This run uses the IHP SG13G2 PDK with a modified .lib file. The gates' delay, capacitance and power values were changed, so the results differ from those of the original IHP SG13G2. The other PDK files (.lef, .gds, wire RC) are unchanged.

$ cat src/rtl/mux_pkg.sv
// Shared types and select encodings for the 16-bit four-input operand selector.
package mux_pkg;
  localparam int DATA_W = 16;

  localparam logic [1:0] SEL_A = 2'd0;
  localparam logic [1:0] SEL_B = 2'd1;
  localparam logic [1:0] SEL_C = 2'd2;
  localparam logic [1:0] SEL_D = 2'd3;

  typedef logic [DATA_W-1:0] data_t;
endpackage

$ cat src/rtl/mux_16bit_4i_1o_if.sv
// Operand/select bus of the selector: the master drives operands, the slave returns results.
interface mux_16bit_4i_1o_if
  import mux_pkg::*;
#(
  parameter int WIDTH = DATA_W
) ();
  logic [1:0]       s;
  logic [WIDTH-1:0] a;
  logic [WIDTH-1:0] b;
  logic [WIDTH-1:0] c;
  logic [WIDTH-1:0] d;
  logic             en;
  logic [WIDTH-1:0] r;
  logic [3:0]       sel_oh;
  logic [WIDTH-1:0] r_q;
  logic [1:0]       s_q;

  modport master (output s, a, b, c, d, en, input r, sel_oh, r_q, s_q);
  modport slave  (input s, a, b, c, d, en, output r, sel_oh, r_q, s_q);
endinterface

$ cat src/rtl/mux4_core.sv
// Pure combinational 4:1 operand select with a one-hot decode of the select.
module mux4_core
  import mux_pkg::*;
#(
  parameter int WIDTH = DATA_W
) (
  input  logic [1:0]       s,
  input  logic [WIDTH-1:0] a,
  input  logic [WIDTH-1:0] b,
  input  logic [WIDTH-1:0] c,
  input  logic [WIDTH-1:0] d,
  output logic [WIDTH-1:0] r,
  output logic [3:0]       sel_oh
);
  // Defaults double as the SEL_A branch, so a non-binary select resolves to a.
  always_comb begin
    r      = a;
    sel_oh = 4'b0001;
    case (s)
      SEL_B: begin
        r      = b;
        sel_oh = 4'b0010;
      end
      SEL_C: begin
        r      = c;
        sel_oh = 4'b0100;
      end
      SEL_D: begin
        r      = d;
        sel_oh = 4'b1000;
      end
      default: ;
    endcase
  end
endmodule

$ cat src/rtl/mux_16bit_4i_1o.sv
// Operand selector top: combinational select plus an enable-gated capture of result and select.
module mux_16bit_4i_1o
  import mux_pkg::*;
#(
  parameter int WIDTH = DATA_W
) (
  input logic               clk,
  input logic               reset,
  mux_16bit_4i_1o_if.slave  bus
);
  logic [WIDTH-1:0] r_sel;
  logic [3:0]       oh;

  mux4_core #(.WIDTH(WIDTH)) u_core (
    .s      (bus.s),
    .a      (bus.a),
    .b      (bus.b),
    .c      (bus.c),
    .d      (bus.d),
    .r      (r_sel),
    .sel_oh (oh)
  );

  assign bus.r      = r_sel;
  assign bus.sel_oh = oh;

  // Reset beats enable; result and select are captured on the same edge.
  always_ff @(posedge clk) begin
    if (reset) begin
      bus.r_q <= '0;
      bus.s_q <= '0;
    end else if (bus.en) begin
      bus.r_q <= r_sel;
      bus.s_q <= bus.s;
    end
  end
endmodule

$ cat src/flat_wrapper.sv
// flat-port wrapper written by rule: the top's interface ports become plain ports
module mux_16bit_4i_1o_flat import mux_pkg::*;
#(
  parameter int WIDTH = DATA_W
)
  (clk, reset, bus_s, bus_a, bus_b, bus_c, bus_d, bus_en, bus_r, bus_sel_oh, bus_r_q, bus_s_q);
  mux_16bit_4i_1o_if #(.WIDTH(WIDTH)) bus_i ();
  input logic clk;
  input logic reset;
  input wire logic [$bits(bus_i.s)-1:0] bus_s;
  input wire logic [$bits(bus_i.a)-1:0] bus_a;
  input wire logic [$bits(bus_i.b)-1:0] bus_b;
  input wire logic [$bits(bus_i.c)-1:0] bus_c;
  input wire logic [$bits(bus_i.d)-1:0] bus_d;
  input wire logic [$bits(bus_i.en)-1:0] bus_en;
  output wire logic [$bits(bus_i.r)-1:0] bus_r;
  output wire logic [$bits(bus_i.sel_oh)-1:0] bus_sel_oh;
  output wire logic [$bits(bus_i.r_q)-1:0] bus_r_q;
  output wire logic [$bits(bus_i.s_q)-1:0] bus_s_q;
  assign bus_i.s = bus_s;
  assign bus_i.a = bus_a;
  assign bus_i.b = bus_b;
  assign bus_i.c = bus_c;
  assign bus_i.d = bus_d;
  assign bus_i.en = bus_en;
  assign bus_r = bus_i.r;
  assign bus_sel_oh = bus_i.sel_oh;
  assign bus_r_q = bus_i.r_q;
  assign bus_s_q = bus_i.s_q;
  mux_16bit_4i_1o #(.WIDTH(WIDTH)) u_core (.clk(clk), .reset(reset), .bus(bus_i));
endmodule
$ cat config.mk
export PLATFORM = ihp-sg13g2
export DESIGN_NAME = mux_16bit_4i_1o_flat
export DESIGN_NICKNAME = d
export VERILOG_FILES = /design/src/rtl/mux_pkg.sv /design/src/rtl/mux_16bit_4i_1o_if.sv /design/src/rtl/mux4_core.sv /design/src/rtl/mux_16bit_4i_1o.sv /design/src/flat_wrapper.sv
export SDC_FILE = /design/constraint.sdc
export NUM_CORES = 1
export LEC_CHECK = 0
export ABC_AREA = 0
export BUFFER_PORTS_ARGS = -buffer_cell sg13g2_buf_2
export CAP_MARGIN = 0
export CORE_UTILIZATION = 40
export CTS_CLUSTER_DIAMETER = 50
export DETAILED_ROUTE_END_ITERATION = 16
export GPL_TIMING_DRIVEN = 0
export LIB_FILES = /design/modified/sg13g2_stdcell_typ_1p20V_25C.lib
export PLACE_DENSITY = 0.78
export SLEW_MARGIN = 10
export SYNTH_ARGS = -nofsm -noshare
export SYNTH_HDL_FRONTEND = slang
export SYNTH_SLANG_ARGS = --single-unit
$ cat constraint.sdc
create_clock -name clk -period 1 [get_ports clk]
set_input_delay 0.05 -clock clk [delete_from_list [all_inputs] [get_ports clk]]
set_output_delay 0.05 -clock clk [all_outputs]
set_load 0.03 [all_outputs]
$ cat ihp-sg13g2_excerpts/config.mk
# From ihp-sg13g2/config.mk (excerpt)
# A value set with ?= is a default, which the design's own settings replace.
export DONT_USE_CELLS += \
sg13g2_lgcp_1 \
sg13g2_sighold \
sg13g2_slgcp_1 \
sg13g2_dfrbp_2
export IO_PLACER_V ?= Metal2
export IO_PLACER_H ?= Metal3
export CORE_MARGIN ?= 17.5
export PLACE_DENSITY ?= 0.65
export MIN_ROUTING_LAYER    ?= Metal2
export MAX_ROUTING_LAYER    ?= Metal5
$ cat ihp-sg13g2_excerpts/tech.lef
# From ihp-sg13g2/lef/sg13g2_tech.lef (excerpt)
LAYER Metal2
  TYPE ROUTING ;
  DIRECTION VERTICAL ;
  PITCH 0.48 ;
  WIDTH 0.20 ;
END Metal2
LAYER Metal3
  TYPE ROUTING ;
  DIRECTION HORIZONTAL ;
  PITCH 0.42 ;
  WIDTH 0.20 ;
END Metal3
LAYER Metal4
  TYPE ROUTING ;
  DIRECTION VERTICAL ;
  PITCH 0.48 ;
  WIDTH 0.20 ;
END Metal4
LAYER Metal5
  TYPE ROUTING ;
  DIRECTION HORIZONTAL ;
  PITCH 0.42 ;
  WIDTH 0.20 ;
END Metal5
# From ihp-sg13g2/lef/sg13g2_stdcell.lef (excerpt)
SITE CoreSite
  CLASS CORE ;
  SIZE 0.48 BY 3.78 ;
END CoreSite
$ cat ihp-sg13g2_excerpts/setRC.tcl
# From ihp-sg13g2/setRC.tcl (excerpt)
# Resistance in kohm and capacitance in pF, per um of wire. Final timing uses extracted values instead.
set_layer_rc -layer Metal2 -resistance 2.53519E-03 -capacitance 1.69121E-04
set_layer_rc -layer Metal3 -resistance 1.54329E-03 -capacitance 1.82832E-04
set_layer_rc -layer Metal4 -resistance 6.31424E-04 -capacitance 1.66454E-04
set_layer_rc -layer Metal5 -resistance 6.84051E-04 -capacitance 8.57431E-05
set_wire_rc -signal -resistance 2.07259E-03 -capacitance 1.73072E-04
set_wire_rc -clock -resistance 2.48603E-03 -capacitance 1.44812E-04
$ cat ihp-sg13g2_excerpts/modified/cells.lib
/* Modified .lib (not the original IHP SG13G2 values) */
/* An excerpt, not the whole library; the values are the modified ones that the flow read. Cells:
   for some kinds of gate, the type with the most total area after synthesis of the first run. It
   also covers part of the worst setup path after synthesis of the first run. Some of that path's
   arcs have their delay table, with only the index points near the path's slews and loads. Of an
   arc's conditions, only those that set its delay on the path are kept. The other tables are
   samples, cut to their first index points. Other cells, attributes and tables are omitted. */
/* /design/modified/sg13g2_stdcell_typ_1p20V_25C.lib (modified) */
library (sg13g2_stdcell_typ_1p20V_25C) {
  delay_model : table_lookup;
  capacitive_load_unit (1,pf);
  leakage_power_unit : "1pW";
  time_unit : "1ns";
  voltage_unit : "1V";
  input_threshold_pct_fall : 50;
  input_threshold_pct_rise : 50;
  nom_voltage : 1.2;
  output_threshold_pct_fall : 50;
  output_threshold_pct_rise : 50;
  slew_lower_threshold_pct_fall : 20;
  slew_lower_threshold_pct_rise : 20;
  slew_upper_threshold_pct_fall : 80;
  slew_upper_threshold_pct_rise : 80;
  power_lut_template (POWER_7x7ds1) {
    variable_1 : input_transition_time;
    variable_2 : total_output_net_capacitance;
  }
  lu_table_template (TIMING_DELAY_7x7ds1) {
    variable_1 : input_net_transition;
    variable_2 : total_output_net_capacitance;
  }
  power_lut_template (passive_POWER_7x1ds1) {
    variable_1 : input_transition_time;
  }
  cell (sg13g2_a21oi_1) {
    area : 9.072;
    cell_leakage_power : 140.807;
    pin (Y) {
      direction : "output";
      function : "!((A1*A2)+B1)";
      timing () {
        related_pin : "A2";
        timing_sense : negative_unate;
        timing_type : combinational;
        cell_rise (TIMING_DELAY_7x7ds1) {
          index_1 ("0.174, 0.3294");
          index_2 ("0.001, 0.0234, 0.039");
          values ( \
            "0.164223, 0.405861, 0.555689", \
            "0.20067, 0.486353, 0.645875" \
          );
        }
      }
      internal_power () {
        related_pin : "B1";
        rise_power (POWER_7x7ds1) {
          index_1 ("0.0186, 0.0966");
          index_2 ("0.001, 0.0234, 0.039");
          values ( \
            "0.00187406, 0.00224798, 0.00221348", \
            "0.00182439, 0.00204001, 0.00208015" \
          );
        }
      }
    }
    pin (A1) {
      direction : "input";
      capacitance : 0.00325503;
    }
    pin (A2) {
      direction : "input";
      capacitance : 0.00329345;
    }
    pin (B1) {
      direction : "input";
      capacitance : 0.00310855;
    }
  }
  cell (sg13g2_and2_1) {
    area : 9.072;
    cell_leakage_power : 141.738;
    pin (X) {
      direction : "output";
      function : "(A*B)";
      timing () {
        related_pin : "A";
        timing_sense : positive_unate;
        timing_type : combinational;
        cell_rise (TIMING_DELAY_7x7ds1) {
          index_1 ("0.0186, 0.0966");
          index_2 ("0.001, 0.0234, 0.039");
          values ( \
            "0.0709383, 0.144538, 0.1913", \
            "0.105381, 0.180022, 0.226703" \
          );
        }
      }
    }
    pin (A) {
      direction : "input";
      capacitance : 0.0022883;
    }
    pin (B) {
      direction : "input";
      capacitance : 0.00228251;
    }
  }
  cell (sg13g2_buf_16) {
    area : 45.36;
    cell_leakage_power : 1939.55;
    pin (X) {
      direction : "output";
      function : "A";
      timing () {
        related_pin : "A";
        timing_sense : positive_unate;
        timing_type : combinational;
        cell_rise (TIMING_DELAY_7x7ds1) {
          index_1 ("0.0186, 0.0966, 0.174");
          index_2 ("0.001, 0.3744");
          values ( \
            "0.0615666, 0.142936", \
            "0.102971, 0.185654", \
            "0.129829, 0.214729" \
          );
        }
      }
    }
    pin (A) {
      direction : "input";
      capacitance : 0.0177319;
    }
  }
  cell (sg13g2_dfrbpq_1) {
    area : 48.9888;
    cell_leakage_power : 806.615;
    pin (Q) {
      direction : "output";
      function : "IQ";
      timing () {
        related_pin : "CLK";
        timing_sense : non_unate;
        timing_type : rising_edge;
        cell_rise (TIMING_DELAY_7x7ds1) {
          index_1 ("0.0186, 0.0966, 0.174");
          index_2 ("0.001, 0.0234");
          values ( \
            "0.151623, 0.214909", \
            "0.188067, 0.251911", \
            "0.212965, 0.276693" \
          );
        }
      }
    }
    pin (CLK) {
      direction : "input";
      capacitance : 0.00274198;
      internal_power () {
        rise_power (passive_POWER_7x1ds1) {
          index_1 ("0.0186, 0.0966");
          values ( \
            "0.0119305, 0.0115133" \
          );
        }
      }
    }
    pin (D) {
      direction : "input";
      capacitance : 0.00140542;
    }
    pin (RESET_B) {
      direction : "input";
      capacitance : 0.00503579;
    }
    ff (IQ,IQN) {
      clear : "RESET_B'";
      clocked_on : "CLK";
      next_state : "D";
    }
  }
  cell (sg13g2_mux4_1) {
    area : 38.1024;
    cell_leakage_power : 599.818;
    pin (X) {
      direction : "output";
      function : "(A0*(!S0*!S1))+(A1*(S0*!S1))+(A2*(!S0*S1))+(A3*(S0*S1))";
      timing () {
        related_pin : "S0";
        timing_sense : negative_unate;
        timing_type : combinational;
        when : "(A2 * !A3 * S1)";
        cell_fall (TIMING_DELAY_7x7ds1) {
          index_1 ("0.0186, 0.0966");
          index_2 ("0.0234, 0.039, 0.0648");
          values ( \
            "0.479855, 0.549849, 0.654668", \
            "0.548502, 0.618683, 0.723911" \
          );
        }
      }
      internal_power () {
        related_pin : "S1";
        rise_power (POWER_7x7ds1) {
          index_1 ("0.0186, 0.0966");
          index_2 ("0.001, 0.0234, 0.039");
          values ( \
            "0.00691592, 0.00719417, 0.00723667", \
            "0.00718878, 0.00752581, 0.00754795" \
          );
        }
      }
    }
    pin (A0) {
      direction : "input";
      capacitance : 0.0026711;
    }
    pin (A1) {
      direction : "input";
      capacitance : 0.00264935;
    }
    pin (A2) {
      direction : "input";
      capacitance : 0.00266981;
    }
    pin (A3) {
      direction : "input";
      capacitance : 0.0027291;
    }
    pin (S0) {
      direction : "input";
      capacitance : 0.00791883;
    }
    pin (S1) {
      direction : "input";
      capacitance : 0.00481733;
    }
  }
  cell (sg13g2_nand2b_1) {
    area : 9.072;
    cell_leakage_power : 156.914;
    pin (Y) {
      direction : "output";
      function : "!(!A_N*B)";
      timing () {
        related_pin : "A_N";
        timing_sense : positive_unate;
        timing_type : combinational;
        cell_rise (TIMING_DELAY_7x7ds1) {
          index_1 ("0.0186, 0.0966");
          index_2 ("0.001, 0.0234, 0.039");
          values ( \
            "0.0635497, 0.143427, 0.196522", \
            "0.104238, 0.184812, 0.238135" \
          );
        }
      }
    }
    pin (A_N) {
      direction : "input";
      capacitance : 0.00219734;
    }
    pin (B) {
      direction : "input";
      capacitance : 0.00296486;
    }
  }
  cell (sg13g2_nor2_1) {
    area : 7.2576;
    pin (Y) {
      direction : "output";
      function : "!(A+B)";
      timing () {
        related_pin : "B";
        timing_sense : negative_unate;
        timing_type : combinational;
        cell_fall (TIMING_DELAY_7x7ds1) {
          index_1 ("0.0966, 0.174");
          index_2 ("0.001, 0.0234, 0.039");
          values ( \
            "0.0526997, 0.146133, 0.191773", \
            "0.0665432, 0.188072, 0.241789" \
          );
        }
      }
    }
    pin (A) {
      direction : "input";
      capacitance : 0.0035576;
    }
    pin (B) {
      direction : "input";
      capacitance : 0.0034153;
    }
  }
  cell (sg13g2_nor2b_1) {
    area : 9.072;
    cell_leakage_power : 157.612;
    pin (Y) {
      direction : "output";
      function : "!(A+!B_N)";
    }
    pin (A) {
      direction : "input";
      capacitance : 0.00342047;
    }
    pin (B_N) {
      direction : "input";
      capacitance : 0.00265114;
    }
  }
  cell (sg13g2_tiehi) {
    area : 7.2576;
    cell_leakage_power : 71.4213;
    pin (L_HI) {
      direction : "output";
      function : "1";
    }
  }
}
# results with the modified .lib
* The excerpt's cells in the synthesized netlist of the first run
Cells by type:
- dfrbpq_1 | count 18, area 881.8 um^2
- mux4_1 | count 16, area 609.6 um^2
- a21oi_1 | count 18, area 163.3 um^2
- nor2b_1 | count 18, area 163.3 um^2
- buf_16 | count 3, area 136.1 um^2
- nor2_1 | count 17, area 123.4 um^2
- nand2b_1 | count 2, area 18.1 um^2
- and2_1 | count 1, area 9.1 um^2
- tiehi | count 1, area 7.3 um^2
- types not in the excerpt (3) | count 10, area 78.0 um^2
- all cells | count 104, area 2190.0 um^2

* Worst setup path after synthesis of the first run, arc by arc
Ideal clock, no wire load.
Start of the path: kind input-to-reg, input arrival 0.0500 ns
Arcs:
- buf_16 | timing arc A -> X, edges rise -> rise, input transition 0.0000 ns, output load 0.0455 pF, arc delay 0.0614 ns
- buf_16 | timing arc A -> X, edges rise -> rise, input transition 0.0269 ns, output load 0.0944 pF, arc delay 0.0863 ns
- mux4_1 | timing arc S0 -> X, edges rise -> fall, input transition 0.0412 ns, output load 0.0332 pF, arc delay 0.5440 ns
- a21oi_1 | timing arc A2 -> Y, edges fall -> rise, input transition 0.2230 ns, output load 0.0035 pF, arc delay 0.2042 ns
- nor2_1 | timing arc B -> Y, edges rise -> fall, input transition 0.1270 ns, output load 0.0014 pF, arc delay 0.0601 ns
At the end point: data arrival time 1.0060 ns, data required time 0.8747 ns, setup slack -0.1313 ns

# results with the modified .lib
==> results by group, run 1 <==
Critical path
  • R2r worst-path depth: 3
  • WP data arrival: around 0.91 ns
  • CP Class: input port to primary output
  • Worst Path Max Fanout: 8
  • Crit Reg-Reg Endpoint: u_core.bus.r_q[5]
  • Startpoint types: input port
  • Required time worst endpoint: 0.95 ns
  • Reg2reg start: u_core.bus.r_q[5]
  • Worst setup EP type: primary output
  • R2R setup slack: roughly 0.37 ns
  • CP startpoint: bus_s[0]
  • Crit path to: bus_r[3]

Timing
  • Relative slew slack: 92.0%
  • Min Hold Slack: 0.0290 ns
  • Final period utilization: a little over nine tenths
  • Clock skew: 0 ns
  • F_max: around 1.0 GHz
  • Minimum clock period after layout: between 0.9 and 1 ns
  • Final setup margin: about 0.041 ns
  • Final Hold Viols: 0
  • RSZ-0062 raised after global routing: no
  • Max-fanout violation count: 0
  • Final setup fails: 0
  • Tightest Pin Transition: between 0.2 and 0.25 ns
  • Slew Viols, Final: 0

GRT
  • Initial antenna violation count: 0
  • Vias in the first global route: 1365
  • Metal2 usage: approximately a quarter
  • Global route overflow: 0
  • Largest net degree at the start of global routing: 9
  • GRT Metal4 Usage: 0%
  • GR Util Metal3: under 10%
  • Gr usage total: between 7 and 8%
  • First-pass GRT wire length: approximately 10000 um
  • Top Usage Layer GRT: Metal2

Drt
  • Post-DRT Antenna Nets: 0
  • Via Count: 1206
  • Initial drt markers: 71
  • DRC viols: 0
  • WL Metal4: between 50 and 60 um
  • Routed WL: between 6000 and 7000 um
  • Drt first pass iters: 4
  • Wire length on Metal2: 4560 um
  • DR WL/cell: 27.8 um
  • Vias/cell: about 4.9
  • Metal3 routed WL: 2220 um

Pwr
  • Internal power: between 0.0015 and 0.002 W
  • Peak supply drop: ~5600 uV
  • Switching portion of total power: between 20 and 25%
  • Clock power share: 19.6%
  • Part of the power in registers: a little over half
  • Psw: ~0.00046 W
  • Leak: 170 nW
  • Comb pwr share: between 20% and 30%
  • Cell Pwr Density: 595 mW/mm2

Clock network
  • CTS tree: built
  • Clock transition at the registers of the reported paths: around 0.04 ns
  • CTS sink count: 18
  • CTS max path bufs: 2
  • Root Buffer Master: buf_4
  • H-tree Lvls: 2
  • CTS buffer count: 5
  • Worst skew pair latency: around 0.20 ns

Synth
  • Register area share after synthesis: slightly above 40%
  • Top cell type's share of synthesized area: just over 40%
  • Synth Instances: roughly 100
  • Leading area contributor after synthesis: dfrbpq_1
  • Mean Syn Cell Area: between 20 and 25 um2
  • Synth cell types: 12
  • Syn. warnings: 1
  • Seq cells post-synth: 18
  • Synthesized area: approximately 0.0022 mm2
  • Top cells by area, synth: dfrbpq_1, mux4_1, a21oi_1, nor2b_1, buf_16

Layout
  • Storage cell area: 882 um2
  • Non-filler cells, final: 246
  • # fillers: between 200 and 300
  • # diodes: 0
  • Area Overhead vs Synth: 62.1%
  • Share of cells above drive strength 1: ~50%
  • Multi-input gate area: around 0.0011 mm2
  • Nets: around 320

Place
  • Gpl congestion: about 0.55
  • Setup Slack @ Placement: -0.512 ns
  • Post-detail-place hpwl: a little under 6000 um
  • Port bufs: between 100 and 150
  • Post-placement cell count: approximately 230

Die
  • DIE AREA: between 0.01 and 0.015 mm2
  • Die W: between 100 and 150 um
  • Num rows: 19
  • Initial Util: 41.5%
  • # Taps: 0
  • Ports: around 110
  • Core ar.: 0.00527 mm2
  • Die Span Y: roughly 110 um

Run status
  • Status: finished, final reports clean

Flow run
  • Max-cap violation count: 0

Min path
  • Worst min-delay path class: input port to register
==> state kept, by name (all words and copies together) (netlist names) <==
| name | cells |
|---|---|
| u_core.bus.s_q | 2 |
| u_core.bus.r_q | 16 |
==> metal layers <==
metal   vias to the layer above  part of all wire [%]
Metal5                        -                     0
Metal1                      667                     -
Metal4                        0                  0.76
Metal2                      529                    67
Metal3                       10                    32
==> synth_stat cells <==
master	instances
dfrbpq_1	18
nand2_1	2
nand2b_1	2
nor2b_1	18
a21oi_1	18
nor2_1	17
and2_1	1
mux4_1	16
buf_1	5
tiehi	1
buf_2	3
buf_16	3
==> placed cells by master (no fill, tap or decap), drive strengths merged <==
master and instances:
buf 136, nand2 2, a21oi 18, mux4 16
tiehi 18, nand2b 2, nor2b 18, nor2 17
and2 1, dfrbpq 18
==> worst min path at each step <==
stage	from	endpoint	slack, ns	cells past startpoint
detailed placement	reset	u_core.bus.r_q[14]	0.24	2
CTS	reset	u_core.bus.r_q[14]	0.02	2
global placement	u_core.bus.r_q[3]	bus_r_q[3]	0.32	1
finish	reset	u_core.bus.r_q[14]	0.03	2
global route	reset	u_core.bus.r_q[14]	0.03	2
floorplan	u_core.bus.r_q[0]	bus_r_q[0]	0.26	0
==> metrics by stage <==
stage          instance area (um2)  total power [W]  utilization [%]  setup TNS (ns)
6_report                      3550          0.00211             67.3               0
4_1_cts                       3470          0.00210             65.7               0
3_5_place_dp                  3320          0.00168             63.0           -9.98
2_1_floorplan                 2310          0.00144                -           -1.49
3_3_place_gp                  3250          0.00165             61.6          -0.534
5_1_grt                       3550          0.00220             67.3               0
==> power groups by stage <==
stage	sequential, W	clock [W]	combinational (W)
2_1_floorplan	0.00118	0	0.000267
5_1_grt	0.00112	0.000458	0.000614
6_report	0.00112	0.000414	0.000577
3_3_place_gp	0.00113	0	0.000521
3_5_place_dp	0.00113	0	0.000541
4_1_cts	0.00112	0.000421	0.000554
==> cell type report <==
cell class	count	share of cell area [%]
buffer	11	5.67
tie	18	3.68
timing repair buffer	118	32.1
multi-input combinational	74	31.2
clock buffer	7	2.55
sequential	18	24.8
==> cell families (layout without fill, tap and decap cells) <==
group,after synthesis,in the layout,synth area share (%)
DFF,18,18,40.3
other,1,18,0.331
muxes,16,16,27.8
buffers and inverters,11,136,9.11
AOI/OAI and AO/OA,18,18,7.46
and+or+nand+nor,40,40,15.0
==> worst max-delay path, stage by stage <==
cell,delay (ns)
buf_16,0.06
buf_16,0.07
buf_8,0.11
mux4_1,0.45
buf_2,0.16
==> timing repair <==
item | CTS | global route
gates cloned | 0 | 0
endpoints found under the setup margin | 28 | 16
hold buffers | 0 | 0
setup buffers | 4 | 1
resized for setup | 7 | 10
Power figures use the tool's default switching activity.
==> run 2, diff against run 1 <==
--- a/config.mk
+++ b/config.mk
@@ -12,6 +12,7 @@
 export CTS_CLUSTER_DIAMETER = 50
 export DETAILED_ROUTE_END_ITERATION = 16
 export GPL_TIMING_DRIVEN = 0
+export HOLD_SLACK_MARGIN = 0.15
 export LIB_FILES = /design/modified/sg13g2_stdcell_typ_1p20V_25C.lib
 export PLACE_DENSITY = 0.78
 export SLEW_MARGIN = 10
# results with the modified .lib
==> run 2 against run 1 <==
Clock power about the same. Global-route usage hardly changed. Routed wire length up 0.19%. Core utilization is 0.62 points higher. Worst setup slack is essentially flat. Die area unchanged. Via count rose by 1.1%. Sequential power about the same. Register-to-register slack about the same. Final area up 0.92%. Non-clock buffer count grew 2. Critical path depth unchanged.
==> results by group, run 2 (same netlist as run 1, synthesis figures left out) <==
GRT
  • Gr usage total: 7.93% (+0.017 points)
  • First-pass GRT wire length: 10200 um (+0.29%)
  • Global route overflow: 0 (unchanged)
  • Vias in the first global route: 1371 (+0.44%)
  • Largest net degree at the start of global routing: 9 (unchanged)
  • Initial antenna violation count: 0 (unchanged)

Timing
  • Max-fanout violation count: 0 (unchanged)
  • F_max: 1.04 GHz (about the same)
  • Minimum clock period after layout: 0.959 ns (+0.000124 ns)
  • Final period utilization: 95.9% (about the same)
  • Tightest Pin Transition: 0.201 ns (+0.000670 ns)
  • Final Hold Viols: 0 (unchanged)
  • RSZ-0062 raised after global routing: no
  • Clock skew: 0 ns (unchanged)
  • Setup TNS: 0 ns (unchanged)
  • Slew Viols, Final: 0 (unchanged)
  • Final setup fails: 0 (unchanged)
  • Relative slew slack: 92.0% (about the same)

Place
  • Gpl congestion: 0.549 (unchanged)
  • Placed inst area: 0.00332 mm2 (unchanged)
  • Post-detail-place hpwl: 5870 um (unchanged)
  • Port bufs: 103 (unchanged)
  • Post-placement cell count: 234 (unchanged)

Critical path
  • CP max stage delay: 0.45 ns (about the same)
  • Worst setup EP type: primary output
  • Slowest cell on the critical path: mux4_1
  • CP dominant cell by count: buf_16
  • Startpoint types: input port
  • WP buf/inv: 4 (unchanged)
  • WP data arrival: 0.91 ns (about the same)
  • Worst Path Max Fanout: 8 (unchanged)
  • Cell Chain, Critical Path: buf_16 -> buf_16 -> buf_8 -> mux4_1 -> buf_2
  • Crit path max-delay family: multiplexers
  • CP Class: input port to primary output
  • Required time worst endpoint: 0.95 ns (about the same)

Drt
  • Routed WL: 6840 um (+0.19%)
  • Metal3 routed WL: 2220 um (+0.18%)
  • Vias/cell: 4.92 (+0.26%)
  • WL Metal4: 48 um (-7.7%)
  • Max layer used: Metal4
  • Wire length on Metal2: 4570 um (+0.29%)
  • Via Count: 1219 (+1.1%)
  • Drt first pass iters: 4 (unchanged)
  • Initial drt markers: 76 (+7.0%)
  • Post-DRT Antenna Nets: 0 (unchanged)
  • DRC viols: 0 (unchanged)
  • DR WL/cell: 27.6 um (-0.62%)

Die
  • Die Span Y: 109 um (unchanged)
  • Num rows: 19 (unchanged)
  • Core ar.: 0.00527 mm2 (unchanged)
  • # Taps: 0 (unchanged)
  • Ports: 107 (unchanged)
  • DIE AREA: 0.0119 mm2 (unchanged)
  • Initial Util: 41.5% (unchanged)
  • Die W: 109 um (unchanged)

Layout
  • Most common cell after layout, fill and taps aside: buf_2
  • Max reg flops: 16 (unchanged)
  • Share of cells above drive strength 1: 50.0% (-0.41 points)
  • # diodes: 0 (unchanged)
  • Largest reg by FF count: u_core.bus.r_q
  • Nets: 317 (+0.63%)
  • Most frequent cells in the layout: buf_2, nor2b_1, dfrbpq_1, tiehi
  • Non-filler cells, final: 248 (+0.81%)
  • # fillers: 281 (-1.4%)
  • Largest regs: u_core.bus.r_q x16, u_core.bus.s_q x2
  • Final instance area: 0.00358 mm2 (+0.92%)
  • Area Overhead vs Synth: 63.6%
  • Fin util: 67.9% (+0.62 points)

Clock network
  • CTS max path bufs: 2 (unchanged)
  • H-tree Lvls: 2 (unchanged)
  • CTS tree: built
  • CTS buffer count: 5 (unchanged)
  • Root Buffer Master: buf_4
  • Clock transition at the registers of the reported paths: 0.04 ns (about the same)
  • Worst skew pair latency: 0.20 ns (about the same)
  • CTS sink count: 18 (unchanged)

Flow run
  • Max-cap violation count: 0 (unchanged)

Pwr
  • Peak supply drop: 5630 uV (about the same)
  • Cell Pwr Density: 591 mW/mm2 (-0.65%)
  • Leak: 169 nW (-0.49%)

Run status
  • Status: finished, final reports clean

Min path
  • Worst min-delay path class: input port to register
-- run 2: path summary, 6_finish.rpt --
| check | cells past startpoint | slack, ns | startpoint | end |
|---|---|---|---|---|
| max | 5 | 0.04 | bus_s[0] | bus_r[3] |
| min | 4 | 0.17 | bus_s[0] | u_core.bus.s_q[0] |
| max reg2reg | 3 | 0.37 | u_core.bus.r_q[5] | u_core.bus.r_q[5] |
| min reg2reg | 2 | 0.36 | u_core.bus.s_q[0] | u_core.bus.s_q[0] |
-- run 2: cell type report --
type	instances	area [um2]	area share, %
Timing Repair Buffer	120	1170	32.7
Multi-Input combinational cell	74	1110	30.9
Sequential cell	18	882	24.6
Buffer	11	201	5.62
Tie cell	18	131	3.65
Clock buffer	7	90.7	2.53
-- run 2: worst min-delay path, stage by stage --
cell and delay [ns]:
buf_16 0.07, buf_16 0.08, nand2_1 0.05, a21oi_1 0.09
-- run 2: timing repair --
| item | CTS | global route |
|---|---|---|
| hold endpoints to repair | 2 | 0 |
| hold buffers | 2 | 0 |
| setup buffers | 4 | 1 |
| setup endpoints to repair | 28 | 13 |
| resized for setup | 7 | 10 |
-- run 2: stage by stage --
stage	setup slack (ns)	power [W]	hold WS, ns
6_report	0.0406	0.00212	0.173
5_1_grt	0.00709	0.00220	0.177
3_3_place_gp	-0.103	0.00165	0.324
2_1_floorplan	-0.108	0.00144	0.264
4_1_cts	0.0125	0.00210	0.172
3_5_place_dp	-0.512	0.00168	0.238
-- run 2: routing by layer --
metal   vias to the layer above  track usage (%)
Metal1                      672                -
Metal2                      535             24.5
Metal3                       12             9.36
Metal4                        0                0
Metal5                        -                0
-- run 2: power breakdown --
group | switching [W] | total, W | internal (W)
Combinational | 0.000278 | 0.000582 | 0.000304
Clock | 0.000167 | 0.000415 | 0.000248
Sequential | 0.0000133 | 0.00112 | 0.00111
==> run 3, diff against run 2 <==
==> constraint.sdc (replaced) <==
create_clock -name clk -period 1 [get_ports clk]
set_input_delay 0.1 -clock clk [delete_from_list [all_inputs] [get_ports clk]]
set_output_delay 0.1 -clock clk [all_outputs]
set_load 0.03 [all_outputs]
# results with the modified .lib
==> run 3 against run 2 <==
The flow now finishes with violations (negative setup slack). Clock-buffer cell count did not move. Final area rose by 2.8%. Worst hold slack got worse by 0.0078 ns. Largest power group unchanged. Fmax fell by 4.9%. Sequential power barely moved. First-iteration DRC count fell by 13%. Die area did not move.
==> results by group, run 3 (same netlist as run 1, synthesis figures left out) <==
Timing
  • Slew Viols, Final: 0 (unchanged)
  • Tightest Pin Transition: 0.192 ns (-0.00905 ns)
  • Max-fanout violation count: 0 (unchanged)
  • Clock skew: 0 ns (unchanged)
  • Relative slew slack: 92.3% (+0.36 points)
  • Minimum clock period after layout: 1.01 ns (+0.0500 ns)
  • F_max: 0.991 GHz (-4.9%)
  • Final setup margin: -0.00934 ns (-0.0500 ns)
  • Final period utilization: 101% (+5.0 points)
  • Final Hold Viols: 0 (unchanged)
  • Final setup fails: 1 (+1)
  • RSZ-0062 raised after global routing: yes

Drt
  • Drt first pass iters: 4 (unchanged)
  • Via Count: 1291 (+5.9%)
  • Post-DRT Antenna Nets: 0 (unchanged)
  • Initial drt markers: 66 (-13%)
  • Vias/cell: 5.00 (+1.8%)
  • DRC viols: 0 (unchanged)
  • Routed WL: 6890 um (+0.77%)
  • DR WL/cell: 26.7 um (-3.1%)

Clock network
  • CTS tree: built
  • CTS buffer count: 5 (unchanged)
  • Root Buffer Master: buf_4
  • CTS sink count: 18 (unchanged)
  • Worst skew pair latency: 0.20 ns (about the same)
  • CTS max path bufs: 2 (unchanged)
  • Clock transition at the registers of the reported paths: 0.04 ns (about the same)
  • H-tree Lvls: 2 (unchanged)

Die
  • Ports: 107 (unchanged)
  • Core ar.: 0.00527 mm2 (unchanged)
  • DIE AREA: 0.0119 mm2 (unchanged)
  • Num rows: 19 (unchanged)
  • Die Span Y: 109 um (unchanged)
  • Initial Util: 41.5% (unchanged)
  • Die W: 109 um (unchanged)
  • # Taps: 0 (unchanged)

Critical path
  • Worst Path Max Fanout: 8 (unchanged)
  • WP data arrival: 0.91 ns (about the same)
  • CP Class: input port to primary output
  • R2R setup slack: 0.35 ns (-0.02 ns)
  • Startpoint types: input port
  • Required time worst endpoint: 0.90 ns (-0.05 ns)
  • Worst setup EP type: primary output

GRT
  • Largest net degree at the start of global routing: 9 (unchanged)
  • Gr usage total: 7.86% (-0.069 points)
  • First-pass GRT wire length: 10200 um (+0.28%)
  • Initial antenna violation count: 0 (unchanged)
  • Global route overflow: 0 (unchanged)
  • Vias in the first global route: 1361 (-0.73%)

Layout
  • # diodes: 0 (unchanged)
  • Largest regs: u_core.bus.r_q x16, u_core.bus.s_q x2
  • Share of cells above drive strength 1: 48.8% (-1.2 points)
  • Nets: 327 (+3.2%)
  • Area Overhead vs Synth: 68.3%
  • Largest reg by FF count: u_core.bus.r_q
  • Most common cell after layout, fill and taps aside: buf_2
  • Most frequent cells in the layout: buf_2, buf_1, nor2b_1, dfrbpq_1, tiehi
  • Max reg flops: 16 (unchanged)

Pwr
  • Final Power: 0.00213 W (+0.42%)
  • Cell Pwr Density: 577 mW/mm2 (-2.4%)
  • Psw: 0.000454 W (-0.82%)
  • Clock power share: 18.9% (-0.7 points)
  • Comb pwr share: 28.3% (+0.8 points)
  • Leak: 171 nW (+1.4%)
  • Part of the power in registers: 52.8% (-0.2 points)
  • Peak supply drop: 7590 uV (+35%)
  • Switching portion of total power: 21.3% (-0.26 points)
  • Internal power: 0.00167 W (+0.75%)

Run status
  • Failing checks: negative setup slack
  • Status: finished, violations left

Min path
  • Worst min-delay path class: input port to register

Place
  • Gpl congestion: 0.565 (+3.0%)
  • Post-detail-place hpwl: 5780 um (-1.6%)
  • Setup Slack @ Placement: -0.560 ns (-0.0484 ns)
  • Port bufs: 103 (unchanged)

Flow run
  • Max-cap violation count: 0 (unchanged)
## run 3: repair_timing
action,in CTS,in global routing
resized for setup,13,6
setup endpoints to repair,28,22
hold endpoints to repair,1,0
hold buffers,1,0
gates cloned,0,0
setup buffers,8,8
## run 3: final timing paths
path | start | end | depth (start not counted)
setup / recovery | bus_s[0] | bus_r[3] | 5
hold reg to reg | u_core.bus.s_q[0] | u_core.bus.s_q[0] | 2
hold / removal | bus_en | u_core.bus.r_q[12] | 4
setup reg to reg | u_core.bus.r_q[9] | u_core.bus.r_q[9] | 3
## run 3: cell type report
class | count | area [um2]
Buffer | 11 | 201
Clock buffer | 7 | 90.7
Timing Repair Buffer | 130 | 1270
Fill cell | 259 | 1590
Tie cell | 18 | 131
Multi-Input combinational cell | 74 | 1110
Sequential cell | 18 | 882
## run 3: through the flow
stage               util, %  cell area, um2  cells  hold slack [ns]  TNS [ns]
floorplan                 -            2310    121            0.314     -2.25
global placement       61.6            3250    224            0.341     -1.35
detailed placement     63.0            3320    234            0.289    -11.74
CTS                    67.9            3580    250            0.164   -0.0189
global route           69.9            3690    258            0.199    -0.128
finish                 69.9            3690    258            0.165  -0.00934
## run 3: routing by layer
layer,up-vias,wire length [um],GRT usage [%]
Metal1,694,-,-
Metal2,575,4540,23.7
Metal3,22,2230,9.71
Metal4,0,119,0
Metal5,-,0,0
## run 3: power groups by stage
stage	registers (W)	logic (W)	clock network, W
after detailed placement	0.00114	0.000541	0
after global routing	0.00113	0.000638	0.000447
after floorplan	0.00118	0.000267	0
after global placement	0.00113	0.000522	0
final	0.00112	0.000602	0.000401
after CTS	0.00112	0.000577	0.000416
## run 3: worst max-delay path, cell delays in order
cell and delay, ns:
buf_16 0.06, buf_16 0.08, buf_16 0.09, mux4_1 0.42, buf_2 0.16
